### config.mk
export PLATFORM = asap7
export DESIGN_NAME = mux_rr_arbiter_flat
export DESIGN_NICKNAME = d
export VERILOG_FILES = /design/src/rtl/mux_rr_arbiter_if.sv /design/src/rtl/mux_rr_arbiter.sv /design/src/flat_wrapper.sv
export SDC_FILE = /design/constraint.sdc
export NUM_CORES = 1
export LEC_CHECK = 0
export BUFFER_PORTS_ARGS = -buffer_cell BUFx2_ASAP7_75t_R
export CORE_UTILIZATION = 45
export CORNER = BC
export CTS_CLUSTER_SIZE = 30
export DETAILED_ROUTE_END_ITERATION = 10
export PLACE_DENSITY = 0.76
export SYNTH_ARGS = -nofsm -noshare
export SYNTH_HDL_FRONTEND = slang
export SYNTH_SLANG_ARGS = --single-unit
export TNS_END_PERCENT = 50
### constraint.sdc
# times in ps, capacitances in fF
create_clock -name clk -period 210 [get_ports clk]
set_clock_uncertainty 15 [all_clocks]
set_input_delay 10.5 -clock clk [delete_from_list [all_inputs] [get_ports clk]]
set_output_delay 10.5 -clock clk [all_outputs]
set_load 0.5 [all_outputs]
### src/rtl/mux_rr_arbiter_if.sv
// mux_rr_arbiter_if
//   Groups the request/grant/data signals of the round-robin mux arbiter.
//   Signals:
//     req[3:0]      level request per requester
//     done[3:0]     release strobe per requester (owner's bit only counts)
//     data_in[3:0]  data bit per requester, routed through the mux
//     gnt[3:0]      one-hot grant
//     sel[1:0]      mux select (encoded owner)
//     valid         grant active
//     data_out      muxed data bit, forced to 0 when no grant
//     timeout       one-cycle pulse on forced release
//   Modports: master = requester side, slave = arbiter side.
interface mux_rr_arbiter_if;
    logic [3:0] req;
    logic [3:0] done;
    logic [3:0] data_in;
    logic [3:0] gnt;
    logic [1:0] sel;
    logic       valid;
    logic       data_out;
    logic       timeout;

    modport master (
        output req, done, data_in,
        input  gnt, sel, valid, data_out, timeout
    );

    modport slave (
        input  req, done, data_in,
        output gnt, sel, valid, data_out, timeout
    );
endinterface

### src/rtl/mux_rr_arbiter.sv
// four_bit_mux
//   4:1 single-bit multiplexer used as the arbiter datapath.
//   Ports: in0..in3 data inputs, sel 2-bit select, out selected bit.
module four_bit_mux (
    input  logic       in0,
    input  logic       in1,
    input  logic       in2,
    input  logic       in3,
    input  logic [1:0] sel,
    output logic       out
);
    always_comb begin
        out = in0;
        case (sel)
            2'd0: out = in0;
            2'd1: out = in1;
            2'd2: out = in2;
            2'd3: out = in3;
            default: out = in0;
        endcase
    end
endmodule

// mux_rr_arbiter
//   Round-robin arbiter sharing the four_bit_mux output among four
//   requesters. One owner at a time, forced release after MAX_HOLD grant
//   cycles (0 = unlimited), and a one-cycle gap between owners.
//   Ports:
//     clk    rising-edge clock
//     rst_n  asynchronous active-low reset
//     bus    mux_rr_arbiter_if.slave (req/done/data_in in; gnt/sel/valid/
//            data_out/timeout out)
module mux_rr_arbiter #(
    parameter int MAX_HOLD = 8
) (
    input  logic                clk,
    input  logic                rst_n,
    mux_rr_arbiter_if.slave     bus
);
    localparam int CW = (MAX_HOLD < 1) ? 1 : $clog2(MAX_HOLD + 1);
    localparam logic [CW-1:0] HOLD_LIM = CW'(MAX_HOLD);

    localparam logic [1:0] ST_IDLE  = 2'd0;
    localparam logic [1:0] ST_GRANT = 2'd1;
    localparam logic [1:0] ST_GAP   = 2'd2;

    logic [1:0]    r_state;
    logic [3:0]    r_gnt;
    logic [1:0]    r_sel;
    logic          r_valid;
    logic          r_timeout;
    logic [CW-1:0] r_count;
    logic [1:0]    r_ptr;

    logic [1:0]    w_winner;
    logic [1:0]    w_idx;
    logic          w_found;
    logic          w_any_req;
    logic          w_own_req;
    logic          w_own_done;
    logic          w_at_limit;
    logic          w_release;
    logic          w_mux_out;

    // Scan ptr+1, ptr+2, ptr+3, ptr so the last owner has lowest priority.
    always_comb begin
        w_winner = r_ptr;
        w_idx    = r_ptr;
        w_found  = 1'b0;
        for (int unsigned k = 1; k <= 4; k++) begin
            w_idx = r_ptr + k[1:0];
            if (!w_found && bus.req[w_idx]) begin
                w_found  = 1'b1;
                w_winner = w_idx;
            end
        end
    end

    assign w_any_req  = |bus.req;
    // r_sel equals the owner while in GRANT.
    assign w_own_req  = bus.req[r_sel];
    assign w_own_done = bus.done[r_sel];
    assign w_at_limit = (MAX_HOLD != 0) && (r_count == HOLD_LIM);
    assign w_release  = w_own_done | ~w_own_req | w_at_limit;

    always_ff @(posedge clk or negedge rst_n) begin
        if (!rst_n) begin
            r_state   <= ST_IDLE;
            r_gnt     <= '0;
            r_sel     <= '0;
            r_valid   <= 1'b0;
            r_timeout <= 1'b0;
            r_count   <= '0;
            r_ptr     <= 2'd3;
        end else begin
            r_timeout <= 1'b0;
            case (r_state)
                ST_GRANT: begin
                    if (w_release) begin
                        r_gnt     <= '0;
                        r_valid   <= 1'b0;
                        r_state   <= ST_GAP;
                        // Timeout only when the hold limit is the sole cause.
                        r_timeout <= w_at_limit & ~w_own_done & w_own_req;
                    end else if (MAX_HOLD != 0) begin
                        r_count <= r_count + CW'(1);
                    end
                end
                default: begin
                    // IDLE and GAP arbitrate identically; sel is left alone
                    // when nobody requests so the mux does not glitch.
                    if (w_any_req) begin
                        r_gnt   <= 4'b0001 << w_winner;
                        r_sel   <= w_winner;
                        r_valid <= 1'b1;
                        r_count <= CW'(1);
                        r_ptr   <= w_winner;
                        r_state <= ST_GRANT;
                    end else begin
                        r_state <= ST_IDLE;
                    end
                end
            endcase
        end
    end

    four_bit_mux u_mux (
        .in0 (bus.data_in[0]),
        .in1 (bus.data_in[1]),
        .in2 (bus.data_in[2]),
        .in3 (bus.data_in[3]),
        .sel (r_sel),
        .out (w_mux_out)
    );

    assign bus.gnt      = r_gnt;
    assign bus.sel      = r_sel;
    assign bus.valid    = r_valid;
    assign bus.timeout  = r_timeout;
    assign bus.data_out = r_valid & w_mux_out;
endmodule

### src/flat_wrapper.sv
// flat-port wrapper written by rule: the top's interface ports become plain ports
module mux_rr_arbiter_flat 
#(
    parameter int MAX_HOLD = 8
)
  (clk, rst_n, bus_req, bus_done, bus_data_in, bus_gnt, bus_sel, bus_valid, bus_data_out, bus_timeout);
  mux_rr_arbiter_if bus_i ();
  input  logic clk;
  input  logic rst_n;
  input wire logic [$bits(bus_i.req)-1:0] bus_req;
  input wire logic [$bits(bus_i.done)-1:0] bus_done;
  input wire logic [$bits(bus_i.data_in)-1:0] bus_data_in;
  output wire logic [$bits(bus_i.gnt)-1:0] bus_gnt;
  output wire logic [$bits(bus_i.sel)-1:0] bus_sel;
  output wire logic [$bits(bus_i.valid)-1:0] bus_valid;
  output wire logic [$bits(bus_i.data_out)-1:0] bus_data_out;
  output wire logic [$bits(bus_i.timeout)-1:0] bus_timeout;
  assign bus_i.req = bus_req;
  assign bus_i.done = bus_done;
  assign bus_i.data_in = bus_data_in;
  assign bus_gnt = bus_i.gnt;
  assign bus_sel = bus_i.sel;
  assign bus_valid = bus_i.valid;
  assign bus_data_out = bus_i.data_out;
  assign bus_timeout = bus_i.timeout;
  mux_rr_arbiter #(.MAX_HOLD(MAX_HOLD)) u_core (.clk(clk), .rst_n(rst_n), .bus(bus_i));
endmodule
Word level (Yosys, flattened, before mapping)
Index checks and enable logic that the tools add are counted.

Word-level logic and storage cells: 78. Register bits after elaboration: 16. Output and inout bits: 9.

Equal/unequal tests: 7. Reductions and logical operators: 12. Multiplexer cells: 34. Shift operators: 1. Order comparisons: 5. Add/sub/neg operators: 4. Bitwise gates (word level): 8.

Operators by type and width (number): $mux 4 (6); $lt 2x3->1 const B (5); $mux 1 (15); $bmux 1 s2 (6); $mux 2 (6); $reduce_and 2->1 (3); $add 2x2->2 const B (2); $add 4x1->4 const B (1); $eq 2x1->1 const B (2); $eq 2x2->1 const B (2); $eq 4x4->1 const B (1); $pmux 1 s4 (1); $reduce_or 4->1 (1); $shl 1x2->4 const A (1); $and 1x1->1 (3); $logic_and 1x1->1 (3); $logic_not 1->1 (3); $not 1->1 (3); $add 2x1->2 const B (1); $logic_not 2->1 (1); $ne 2x1->1 const B (1); $ne 2x2->1 const B (1); $or 1x1->1 (2); $reduce_bool 2->1 (1).

Depth between registers and ports, before layout
Gate-level depths: netlist of the first run.

Depth in word-level cells: 16. Mapped depth: 7.

By module
From an unflattened synthesis of the first run, not the netlist that was laid out.

Cells, all modules: 108. Area, all modules: 13.909 um2.

Modules (own cells, without submodules): mux_rr_arbiter (cells each 100, seq. area each 6.065 um2, area an instance 13.224 um2, times used 1); four_bit_mux (cells each 8, seq. area each 0.000 um2, area an instance 0.685 um2, times used 1).

Least setup slack after synthesis of the first run
OpenSTA, ideal clock, no wires.

Kind: reg-to-reg. From: reg u_core.r_sel[0] (netlist: u_core.bus.sel[0]). To: reg u_core.r_count[2]. Period minus slack after synthesis: 181.7 ps. Setup slack: 28.3 ps. Buffers on the path: 1. Arrival: 151.2 ps. Data required time: 179.4 ps. Library setup time: 15.6 ps. Cell stages (with the launch flop): 7. Path through: DFFASRHQNx1 > INVx2 > AND4x1 > OR4x1 > AO21x1 > BUFx6f > OAI22x1.

Longest elaborated chain between the ends: 7. Elaborated cells between the ends (all ways): 9. Those cells by class: eq/ne (1); mux (4); bitwise (3); reduce/logical (1).

Ends and longest elaborated chain: start, declared (line mux_rr_arbiter.sv:49) `logic [1:0] r_sel;`; start signal, assigned (line mux_rr_arbiter.sv:114) `r_sel <= w_winner;`; $bmux 1 s2 (line mux_rr_arbiter.sv:81) `assign w_own_req = bus.req[r_sel];`; $mux 1 (not written as such) (line mux_rr_arbiter.sv:81); $not 1->1 (line mux_rr_arbiter.sv:84) `assign w_release = w_own_done | ~w_own_req | w_at_limit;`; $or 1x1->1 * (2 in a row) (line mux_rr_arbiter.sv:84); $ne 2x2->1 (no line) *; $reduce_and 2->1 (no line) *; end signal, assigned (line mux_rr_arbiter.sv:106) `r_count <= r_count + CW'(1);`; end, declared (line mux_rr_arbiter.sv:52) `logic [CW-1:0] r_count;`.

Mark *: on every way between the ends. The rest lies on a longest branch, timed or not. The select of a mux whose other input is x is not followed. A chain may end at the register's enable or synchronous reset.

Worst setup path after layout of the first run
From: reg u_core.r_sel[1] (netlist: u_core.bus.sel[1]). To: out bus_data_out.

Longest elaborated chain between the ends: 3. Elaborated cells between the ends (all ways): 6. Those cells by class: eq/ne (3); mux (1); bitwise (1); reduce/logical (1).

Ends and longest elaborated chain: $eq 2x2->1 (tied with other cells) (line mux_rr_arbiter.sv:14) `case (sel)`; $pmux 1 s4 * (line mux_rr_arbiter.sv:14); $and 1x1->1 * (line mux_rr_arbiter.sv:140) `assign bus.data_out = r_valid & w_mux_out;`; end, declared (line flat_wrapper.sv:16) `output wire logic [$bits(bus_i.data_out)-1:0] bus_data_out;`.

Mark *: on every way between the ends. The rest lies on a longest branch, timed or not.

==> impl_summary.md, run 1 <==
STA
The max-slew violation count is 0. The worst hold slack is 1.79 ps. The worst max-slew margin expressed relative to the limit is 83.1%.

After layout, the minimum clock period comes to 200 ps. Setup repair after global routing left no endpoint under its margin. The setup total negative slack is 0 ps. The maximum achievable frequency is 5.00 GHz. Setup violations remaining at the end of the flow were counted as 0. The share of the clock period used by the worst path is 95.2%.

The pin slew with the least headroom to its limit is 53.9 ps. The final hold violation count is 0.

Floorplan
The die boundary height is 7.59 um. The floorplan die area is 57.6 um^2. The die is 7.59 um wide. The core region is 30.0 um^2.

For this configuration, the core starts out at a cell density of 46.8%. For this design the top-level I/O count stands at 23. The number of standard-cell rows in the floorplan is 20.

Setup path
Data on the critical path is required at its endpoint by 185 ps. The critical path startpoint category is a flip-flop. The data arrival time at the worst-slack endpoint is 174 ps. The nature of the critical path endpoint is a primary output. The largest fanout of any net on the critical path is 7. The critical path class is reg2out. The origin of the worst setup path is u_core.bus.sel[1]$_DFFE_PN0P_. The beginning of the worst register-to-register path is u_core.bus.sel[1]$_DFFE_PN0P_.

Yosys
After synthesis, the netlist uses 23 different library cells. By count the netlist is led by INVx1_ASAP7_75t_R, DFFASRHQNx1_ASAP7_75t_R, AND2x2_ASAP7_75t_R, AO21x1_ASAP7_75t_R, NOR2x1_ASAP7_75t_R. The cell with the most instances after synthesis is INVx1_ASAP7_75t_R. Of all flip-flops after synthesis, the portion carrying an async set or reset was 100%. The total number of yosys warnings is 1. By area the synthesized netlist is led by DFFASRHQNx1_ASAP7_75t_R, INVx1_ASAP7_75t_R, AND4x1_ASAP7_75t_R. The combined area of all synthesized cells is 14.1 um^2. Counting flops and latches in the post-synthesis netlist gives 16. The post-synthesis cell type with the largest combined area is DFFASRHQNx1_ASAP7_75t_R. The share of the synthesized area in the top cell type is 43.2%. The synthesized area divided by synthesized cell count is 0.130 um^2.

Synthesis handed over a netlist of 108 instances. In the synthesized netlist the dominant register cell turns out to be DFFASRHQNx1_ASAP7_75t_R. The register area share after synthesis is 43.2%.

Detailed routing
The wire length after detailed routing is 270 um. Across all layers, the routed design uses 1094 vias. The via count normalized by instance count is 5.70. After detailed routing, the number of remaining DRC violations is 0. After detailed routing, the average wire length per cell comes to 1.41 um. The number of nets still failing antenna checks after routing is 0. The number of DRC violations after detailed-routing iteration 0 is 11.

For this run, the detailed router's first-pass iteration total came to 2.

Clocking
The root buffer cell chosen for the clock tree is BUFx2_ASAP7_75t_R. The clock buffer count from CTS is 3. The number of sinks driven by the clock tree is 16.

For the worst-skew pair, the clock arrives at the later sink with an insertion delay of 31 ps. In this run the deepest clock path goes through 2 buffers. Once the clock tree was built, the resizer swapped 0 gates to a different size. The clock transition at the register clock pins on the worst setup and hold paths after CTS is 18 ps.

In this run the number of H-tree levels came out at 1. The CTS tree is done.

Placed design
The global placer's final weighted congestion is 0.505. The post-DP HPWL is 215 um. The count of buffers added on input and output ports is 22. The post-placement cell count is 183.

Finish
In the final design database the tool counted 168 nets. Counting the fill cells in the layout gives 183. The count of antenna diodes in the layout is 0. The share of post-route cells with drive strength above 1 is 31.6%. Excluding fillers, the count of instances in the completed layout stands at 192.

The post-route core utilization is 59.6%. Relative to the synthesized area, the layout overhead comes to 27.3%.

Global route
The via count of the first global-routing pass is 1081. The overall overflow remaining after global route is 0. Entering global routing, the biggest net connects 17 pins. The total global-route track usage is 5.88%. The global-route wire length before repair is 449 um.

Power and ir drop
The leakage power summed over all cells is 0.00851 uW. Across the VDD grid, the largest voltage drop is 13.2 mV. After layout, the design draws a total of 622 uW.

Power spread over the standard cell area amounts to 34800 nW/um^2.

Run
Max-cap violations in this run came to 0.

Outcome
The run finished with clean final reports.

Worst hold path
The path category of the worst min-delay check is in2async.
[flip-flops by register name, indices dropped and copies added, names as in the netlist]
signal	cells
u_core.bus.timeout	1
u_core.bus.gnt	4
u_core.r_count	4
u_core.r_ptr	2
u_core.bus.sel	2
u_core.bus.valid	1
u_core.r_state	2
[final timing paths]
path	endpoint	slack, ps	depth (start not counted)
max	bus_data_out	10	6
min	u_core.r_count[1]$_DFFE_PN0P_	2	4
max reg2reg	u_core.r_count[2]$_DFFE_PN0P_	12	6
min reg2reg	u_core.r_count[2]$_DFFE_PN0P_	33	1
max in group asynchronous	u_core.r_ptr[1]$_DFFE_PN1P_	147	4
min in group clk	u_core.bus.gnt[0]$_DFFE_PN0P_	12	4
[worst max-delay path, cell delays in order, from the launching register on]
cell                     delay, ps
DFFASRHQNx1_ASAP7_75t_R         47
BUFx3_ASAP7_75t_R               20
INVx6_ASAP7_75t_R                7
AO21x1_ASAP7_75t_R              15
OR2x2_ASAP7_75t_R               16
OA211x2_ASAP7_75t_R             25
BUFx2_ASAP7_75t_R               14
[where the power goes]
part	internal, uW	total [uW]	switching [uW]
logic	173	357	184
clock network	19.5	51.6	32.2
registers	167	214	47.0
total	359	622	263
[per-stage QoR]
stage          cell area (um^2)  setup WS [ps]
2_1_floorplan              14.7           28.3
3_3_place_gp               17.2           18.8
4_1_cts                    17.9           10.7
5_1_grt                    17.9           3.94
3_5_place_dp               17.2           17.1
6_report                   17.9           10.1
[layer usage]
metal / vias to the layer above / global-route usage, % / wire length (um)
M1: 442 / - / -
M5: 0 / 2.55 / 13
M3: 56 / 11.9 / 134
M7: - / 0 / 0
M6: 0 / 0 / 0
M2: 582 / 12.6 / 100
M4: 14 / 1.78 / 22
[layout by cell type (no fill, tap or decap)]
master and instances:
BUFx2_ASAP7_75t_R 28, INVx1_ASAP7_75t_R 19, DFFASRHQNx1_ASAP7_75t_R 16, TIEHIx1_ASAP7_75t_R 16, AND2x2_ASAP7_75t_R 8, AO21x1_ASAP7_75t_R 8, NOR2x1_ASAP7_75t_R 8, AND4x1_ASAP7_75t_R 7
OR4x1_ASAP7_75t_R 6, AO32x1_ASAP7_75t_R 5, AND3x1_ASAP7_75t_R 4, NAND2x1_ASAP7_75t_R 4, BUFx3_ASAP7_75t_R 4, OR2x2_ASAP7_75t_R 3, OR3x1_ASAP7_75t_R 3, AOI21x1_ASAP7_75t_R 3
OAI21x1_ASAP7_75t_R 2, OAI22x1_ASAP7_75t_R 2, OA21x2_ASAP7_75t_R 2, INVx2_ASAP7_75t_R 1, INVx6_ASAP7_75t_R 1, OA211x2_ASAP7_75t_R 1, AO22x1_ASAP7_75t_R 1
[cells by family after synthesis]
logic type / Yosys count / share of synthesized area, %
compound gates: 24 / 18.6
buf+inv: 24 / 9.85
flops: 16 / 43.2
other cells: 1 / 0.311
simple gates: 43 / 28.1
[area by class of cell]
type	count	area [um^2]	area share (%)
tie cells	16	0.700	3.91
inverters	21	1.01	5.62
multi-input cells	67	6.56	36.7
clock buffers	3	0.219	1.22
well taps	40	1.17	6.52
repair buffers	29	2.17	12.1
flip-flops and latches	16	6.07	33.9
[what timing repair did]
item                                    CTS  global route
endpoints found under the hold margin    16             0
hold buffers                              3             0
setup buffers                             3             0
endpoints found under the setup margin    1             0
No activity file was read; power rests on OpenSTA's default activity.
==> inputs of run 2 (changes only) <==
Settings changed: CORE_UTILIZATION 45 to 30, PLACE_DENSITY 0.76 to 0.58.
==> run 2 against run 1 <==
  * First-iteration DRC count grew to 4.2 times the previous value
  * Cell count grew 6.3%
  * Sequential power is essentially flat
  * Combinational power is essentially flat
  * Global-route usage shrank 0.96 points
  * Non-clock buffer count grew 1
  * Sequential share of layout area shrank 0.99 points
  * Critical path depth is the same
  * Routed wire length grew 11%
  * Total power grew 4.5%
  * Critical endpoint unchanged
==> impl_summary.md, run 2 (same netlist as run 1, synthesis figures left out) <==
Finish
The final non-filler cell area is 18.4 um^2. Compared with the post-synthesis result, the final layout area differs by 31.1%. The library cell used most frequently in the layout, excluding fill and tap cells, is BUFx2_ASAP7_75t_R. The area occupied by multi-input gates is 6.56 um^2.

The storage element area is 6.07 um^2. The share of post-route cells with drive strength above 1 is 32.5%. After the last flow step, the layout net total stands at 169. In the layout the commonest cells are BUFx2_ASAP7_75t_R, INVx1_ASAP7_75t_R, DFFASRHQNx1_ASAP7_75t_R, TIEHIx1_ASAP7_75t_R. The number of fill cells is 252. The count of antenna diodes in the layout is 0.

Clocking
The number of sinks driven by the clock tree is 16. The root buffer cell chosen for the clock tree is BUFx2_ASAP7_75t_R. The quantity of gates resized following cts is 0. The clock reaches the later pin of the worst-skew pair after 32 ps. The clock buffer count from CTS is 3.

Clock-pin slew was measured on the worst setup and hold paths at 21 ps. TritonCTS built the clock tree. The H-tree depth reported by CTS is 1. Counting along the longest clock path gives a buffer depth of 2.

Global route
The via count of the first global-routing pass is 1063. The global-route wire length before repair is 489 um. Entering global routing, the biggest net connects 17 pins.

The overall overflow remaining after global route is 0. Global routing consumed, over all layers together, 4.91% of the routing resources.

Detailed routing
The M3 layer wire length in the routed design is 144 um. The wire length after detailed routing is 300 um. For this run, the detailed router's first-pass iteration total came to 2.

After detailed routing, the average wire length per cell comes to 1.47 um. Summing over every cut layer, the via total after detailed routing is 1145. For this block, the initial DRC count from the detailed router was 46. The M4 routed wirelength is 26 um. Once detail routing completed, the nets flagged for antenna violations numbered 0. The final routed DRC violation total is 0. The M2 layer wirelength in the final routing is 120 um. The uppermost layer routed is M5. The via count normalized by instance count is 5.61.

Setup path
The critical path is of the reg2out type. STA classifies the critical path endpoint as a primary output. The biggest cell delay along the critical path is 48 ps. The number of buffers and inverters on the critical path is 3. STA classifies the critical path startpoint as a flip-flop.

For the worst flop-to-flop path, the logic depth is 5. The worst register-to-register path ends at u_core.bus.gnt[1]$_DFFE_PN0P_. The slowest library cell on the worst path is DFFASRHQNx1_ASAP7_75t_R. The flop-to-flop setup slack is 18 ps. The largest fanout of any net on the critical path is 7.

STA puts the critical path data required time at 185 ps. The category of cells accounting for the largest share of critical-path delay is flip-flops. The beginning of the worst register-to-register path is u_core.r_ptr[1]$_DFFE_PN1P_. The data arrival time at the worst-slack endpoint is 176 ps.

Walking the worst path, the cells encountered are BUFx3, INVx6, AO21x1, OR2x2, OA211x2, BUFx2.

STA
The worst path uses 95.9% of the clock period. The setup total negative slack is 0 ps. Setup repair after global routing left no endpoint under its margin. The max-slew violation count is 0. The final hold violation count is 0. The pin slew with the least headroom to its limit is 63.8 ps. The worst max-slew margin expressed relative to the limit is 80.1%. The maximum achievable frequency is 4.96 GHz.

The final-report setup violation count is 0. After layout, the minimum clock period comes to 201 ps.

Floorplan
Once the floorplan was initialized, standard cells occupied 30.6% of the core. The count of pins on the block boundary is 23. In this run the vertical extent of the chip is 8.84 um. The floorplan die area is 78.2 um^2. After floorplanning, the core was divided into 25 placement rows. The width of the die is 8.84 um.

The placeable core area is 45.9 um^2.

Outcome
The run finished with clean final reports.

Power and ir drop
The leakage power summed over all cells is 0.00871 uW. The worst vdd rail ir drop is 5.12 mV. Dividing total power by cell area gives a power density of 35300 nW/um^2.

Placed design
The post-DP HPWL is 236 um. At the end of routability-driven placement, the weighted congestion stood at 0.580. The count of buffers added on input and output ports is 22. Summing all placed instances gives a cell area of 17.6 um^2.

Worst hold path
The path category of the worst min-delay check is in2async.

Run
The number of max-capacitance violations reported is 0.
-- run 2: cell count changes in the layout (fill, tap and decap cells not counted) --
cell | before | now
BUFx8_ASAP7_75t_R | 0 | 1
BUFx2_ASAP7_75t_R | 28 | 29
-- run 2: how the worst max path moves through the flow --
| stage | cells past startpoint | start | endpoint |
|---|---|---|---|
| 2_1_floorplan | 6 | u_core.bus.sel[0]$_DFFE_PN0P_ | u_core.r_count[2]$_DFFE_PN0P_ |
| 3_3_place_gp | 5 | u_core.bus.sel[1]$_DFFE_PN0P_ | u_core.bus.gnt[0]$_DFFE_PN0P_ |
| 3_5_place_dp | 5 | u_core.bus.sel[1]$_DFFE_PN0P_ | u_core.bus.gnt[1]$_DFFE_PN0P_ |
| 4_1_cts | 6 | u_core.bus.sel[1]$_DFFE_PN0P_ | bus_data_out |
| 5_1_grt | 6 | u_core.bus.sel[1]$_DFFE_PN0P_ | bus_data_out |
| 6_report | 6 | u_core.bus.sel[1]$_DFFE_PN0P_ | bus_data_out |
-- run 2: report_power, final --
| group | switching [uW] | total [uW] | internal (uW) | leakage (uW) |
|---|---|---|---|---|
| sequential | 50.3 | 217 | 167 | 0.00180 |
| clock | 35.8 | 76.4 | 40.7 | 0.000283 |
| combinational | 184 | 357 | 173 | 0.00662 |
-- run 2: layout make-up --
type,instances,area share [%]
Multi-Input combinational cell,67,35.6
Inverter,21,5.46
Sequential cell,16,32.9
Clock buffer,4,2.14
Timing Repair Buffer,30,12.2
Tie cell,16,3.80
Tap cell,50,7.91
-- run 2: stage by stage --
| stage | utilization [%] | total power (uW) | hold slack, ps | instances | worst slack [ps] |
|---|---|---|---|---|---|
| 2_1_floorplan | - | 511 | -30.3 | 123 | 28.3 |
| 3_3_place_gp | 38.3 | 560 | 1.48 | 194 | 21.5 |
| 3_5_place_dp | 38.3 | 563 | 2.48 | 194 | 19.2 |
| 4_1_cts | 40.0 | 651 | 0.556 | 203 | 9.29 |
| 5_1_grt | 40.1 | 674 | 10.5 | 204 | 4.44 |
| 6_report | 40.1 | 651 | 10.5 | 204 | 8.58 |
-- run 2: repair_timing --
action,4_1_cts,5_1_grt
setup buffers,2,0
hold buffers,3,1
setup endpoints to repair,1,0
hold endpoints to repair,16,2
-- run 2: worst register-to-register path: cells and delay by family (launching register included) --
family             cells  stage delay, ps
DFF                    1              69
AOI/OAI and AO/OA      1              21
and+or+nand+nor        4              75
-- run 2: per-layer routing --
metal | global-route usage [%] | vias to the layer above
M5 | 2.12 | 0
M2 | 11.1 | 616
M3 | 9.51 | 75
M4 | 1.12 | 9
M6 | 0 | 0
M7 | 0 | -
M1 | - | 445
==> inputs of run 3 (changes only) <==
Settings changed: ABC_AREA from default to 1, BUFFER_PORTS_ARGS -buffer_cell BUFx2_ASAP7_75t_R to -buffer_cell BUFx3_ASAP7_75t_R, PLACE_DENSITY 0.58 to 0.56, RECOVER_POWER from default to 50.
==> run 3 against run 2 <==
  * The run now ends with negative setup slack unresolved
  * Total power increased by 84%
  * Critical path depth increased by 2
  * Die area increased by 26%
  * Sequential share of layout area decreased by 8.8 points
  * Count of clock-buffer cells in the layout decreased by 1
  * Critical endpoint is now u_core.bus.gnt[3]$_DFFE_PN0P_
  * Largest cell class unchanged
==> impl_summary.md, run 3 <==
STA
The share of the clock period used by the worst path is 103%. The max-slew violation count is 0. Setup repair after global routing could not meet its margin everywhere. In this run the tightest slew margin relative to its limit is 82.7%. Setup violations remaining at the end of the flow were counted as 6. At the pin with the least slew margin, the transition time is 55.4 ps. The worst path in the final design needs a cycle of 216 ps, including I/O delays and setup. Based on the critical path, the design can be clocked at up to 4.63 GHz. Setup slack on the critical path of the routed design comes to -5.96 ps. The final hold violation count is 0.

Finish
The finished layout holds 269 standard cells, fillers aside. After the last flow step, the layout net total stands at 227. The number of fill cells is 340. The count of antenna diodes in the layout is 0.

The leading cell type in the layout, fill and taps excluded is BUFx3_ASAP7_75t_R. The top cell types in the final layout, fill and taps aside, are BUFx3_ASAP7_75t_R, OAI21x1_ASAP7_75t_R, INVx1_ASAP7_75t_R, NOR2x1_ASAP7_75t_R. The area occupied by multi-input gates is 11.0 um^2. Relative to the synthesized area, the layout overhead comes to 34.0%. The storage element area is 6.07 um^2. The share of post-route cells with drive strength above 1 is 41.7%. The post-route core utilization is 40.8%.

Floorplan
From bottom edge to top edge, the die measures 9.91 um. The number of standard-cell rows in the floorplan is 29. The width of the die is 9.91 um. The initial utilization of the core area, before any placement, comes to 30.4%. After floorplanning, the core was sized to cover 61.7 um^2. The floorplan die area is 98.3 um^2.

The count of pins on the block boundary is 23.

Detailed routing
The wire length per cell is 1.20 um. The M3 layer wire length in the routed design is 160 um. For this block, the initial DRC count from the detailed router was 7. The number of nets still failing antenna checks after routing is 0. Detailed routing inserted a total of 1357 vias. The via count normalized by instance count is 5.04. The M4 routed wirelength is 19 um. The first detailed-routing pass took 2 iterations. In the routed design, unresolved DRC markers number 0. The M2 layer wirelength in the final routing is 127 um. The wire length after detailed routing is 324 um.

Placed design
The number of buffer cells added on primary ports is 22. OpenSTA, run right after detailed placement, puts the worst setup slack at -6.28 ps. Routability-driven placement finished with a final weighted congestion of 0.491. After detailed placement, the design holds a cell count of 260. The post-DP HPWL is 278 um.

Global route
The pin count of the biggest net entering global routing is 17. For this run the aggregate overflow at the end of global routing stands at 0. The M4 layer usage reported by global route is 1.49%.

In this run the most used layer during global routing was M2. In the global route stage, M2 resource usage came out at 9.47%. The total global-route track usage is 4.52%. The via count of the first global-routing pass is 1320. The first global-routing pass estimated 571 um of wire.

Global routing consumed, on the M3 layer, 9.13% of the routing resources.

Clocking
The maximum number of buffers from clock root to sink is 2. At the later pin of the worst-skew pair, clock insertion delay measures 32 ps. The clock transition at the register clock pins on the worst setup and hold paths after CTS is 20 ps. The number of sinks driven by the clock tree is 16. The clock buffer count from CTS is 3. In this run the number of H-tree levels came out at 1. The CTS tree is done. The tree is rooted in a BUFx2_ASAP7_75t_R.

Setup path
Data arrives at the worst endpoint at 219 ps. STA puts the critical path data required time at 213 ps. The flop-to-flop setup slack is -6 ps. The worst setup path is launched from a flip-flop. The nature of the critical path endpoint is a flip-flop.

The critical path class is reg2reg. The largest fanout of any net on the critical path is 4. The worst reg-to-reg path cell count is 8.

Yosys
In the post-synthesis netlist, the biggest area contributors are DFFASRHQNx1_ASAP7_75t_R, OAI21x1_ASAP7_75t_R, NOR2x1_ASAP7_75t_R. For this run, the register share of the synthesized area comes to 32.3%. The share of the synthesized area in the top cell type is 32.3%. A synthesized cell averages 0.127 um^2. The most used flip-flop cell after synthesis is DFFASRHQNx1_ASAP7_75t_R. By count the netlist is led by OAI21x1_ASAP7_75t_R, INVx1_ASAP7_75t_R, NOR2x1_ASAP7_75t_R. The number of library cell types mapped by synthesis is 27.

The combined area of all synthesized cells is 18.8 um^2. The total number of yosys warnings is 1. Yosys instantiated no cell more often than OAI21x1_ASAP7_75t_R. In this run, synthesis produced a sequential element count of 16. For this run, asynchronously set or reset flops after synthesis account for 100%.

The synthesized design spends more area on one cell type than any other, namely DFFASRHQNx1_ASAP7_75t_R. In the synthesized netlist, the number of instances is 148.

Worst hold path
The path category of the worst min-delay check is in2async.

Power and ir drop
The worst vdd rail ir drop is 8.50 mV. Dividing total power by cell area gives a power density of 47500 nW/um^2. Summed over all cells, the static leakage comes to 0.0137 uW.

Run
The number of max-capacitance violations reported is 0.

Outcome
The checks that failed: negative setup slack. The run finished, with violations left.
## run 3: cell count changes after synthesis, moves of 3 or more
cell	delta
NAND2x1_ASAP7_75t_R	+9
OR4x1_ASAP7_75t_R	-6
AND4x1_ASAP7_75t_R	-6
OAI21x1_ASAP7_75t_R	+19
NOR2x2_ASAP7_75t_R	+7
INVx2_ASAP7_75t_R	+3
OA21x2_ASAP7_75t_R	+7
OR3x1_ASAP7_75t_R	-3
AO32x1_ASAP7_75t_R	-5
NOR2x1_ASAP7_75t_R	+9
NAND2x2_ASAP7_75t_R	+3
AO21x1_ASAP7_75t_R	-3
## run 3: final cells by class
cell class	instances	share of cell area, %
Multi-Input combinational cell	102	43.6
Tie cell	16	2.78
Clock buffer	3	0.869
Timing Repair Buffer	48	16.9
Inverter	26	5.04
Sequential cell	16	24.1
Tap cell	58	6.72
## run 3: cells by family after synthesis
kind of cell / after synthesis / synth area share [%]
AND/OR/NAND/NOR: 61 / 33.2
flip-flops: 16 / 32.3
AO/OA/AOI/OAI: 38 / 22.1
buffers and inverters: 29 / 9.39
other: 1 / 0.233
XOR/XNOR: 3 / 2.79
## run 3: what timing repair did
action / in CTS / in global routing
gates resized for setup: 1 / 0
pin swaps: 4 / 3
setup buffers: 3 / 0
hold endpoints to repair: 16 / 0
hold buffers: 3 / 0
setup endpoints to repair: 8 / 10
## run 3: per-stage QoR
stage	hold WS (ps)	setup TNS (ps)	area, um^2	power, uW
6_report	1.44	-26.2	25.2	1200
3_5_place_dp	-1.19	-29.7	24.4	1130
4_1_cts	0.973	-23.6	25.2	1210
3_3_place_gp	-0.900	-15.2	24.4	1120
5_1_grt	2.35	-67.1	25.2	1250
2_1_floorplan	-30.3	-0.564	19.5	936
## run 3: per-layer routing
metal,vias up,share of wire (%)
M2,730,39
M6,0,0
M3,37,49
M5,0,4.9
M1,572,-
M7,-,0
M4,18,5.9
## run 3: report_power, final
group / internal, uW / switching [uW] / leakage, uW
combinational: 419 / 530 / 0.0118
clock: 19.5 / 35.2 / 0.000130
sequential: 163 / 28.2 / 0.00178
## run 3: worst paths after layout
path / startpoint / end
max in group asynchronous: rst_n / u_core.r_ptr[0]$_DFFE_PN1P_
setup reg to reg: u_core.r_ptr[0]$_DFFE_PN1P_ / u_core.bus.gnt[3]$_DFFE_PN0P_
hold reg to reg: u_core.r_count[3]$_DFFE_PN0P_ / u_core.r_count[3]$_DFFE_PN0P_
hold / removal: rst_n / u_core.bus.gnt[1]$_DFFE_PN0P_
min in group clk: bus_req[0] / u_core.r_state[1]$_DFFE_PN0P_
setup / recovery: u_core.r_ptr[0]$_DFFE_PN1P_ / u_core.bus.gnt[3]$_DFFE_PN0P_
## run 3: critical path, stage by stage, from the launching register on
cell	delay (ps)
DFFASRHQNx1_ASAP7_75t_R	53
BUFx3_ASAP7_75t_R	22
XOR2x1_ASAP7_75t_R	22
NOR2x1_ASAP7_75t_R	15
NOR2x2_ASAP7_75t_R	15
NAND2x2_ASAP7_75t_R	10
XOR2x1_ASAP7_75t_R	24
NAND2x1_ASAP7_75t_R	13
OAI21x1_ASAP7_75t_R	11
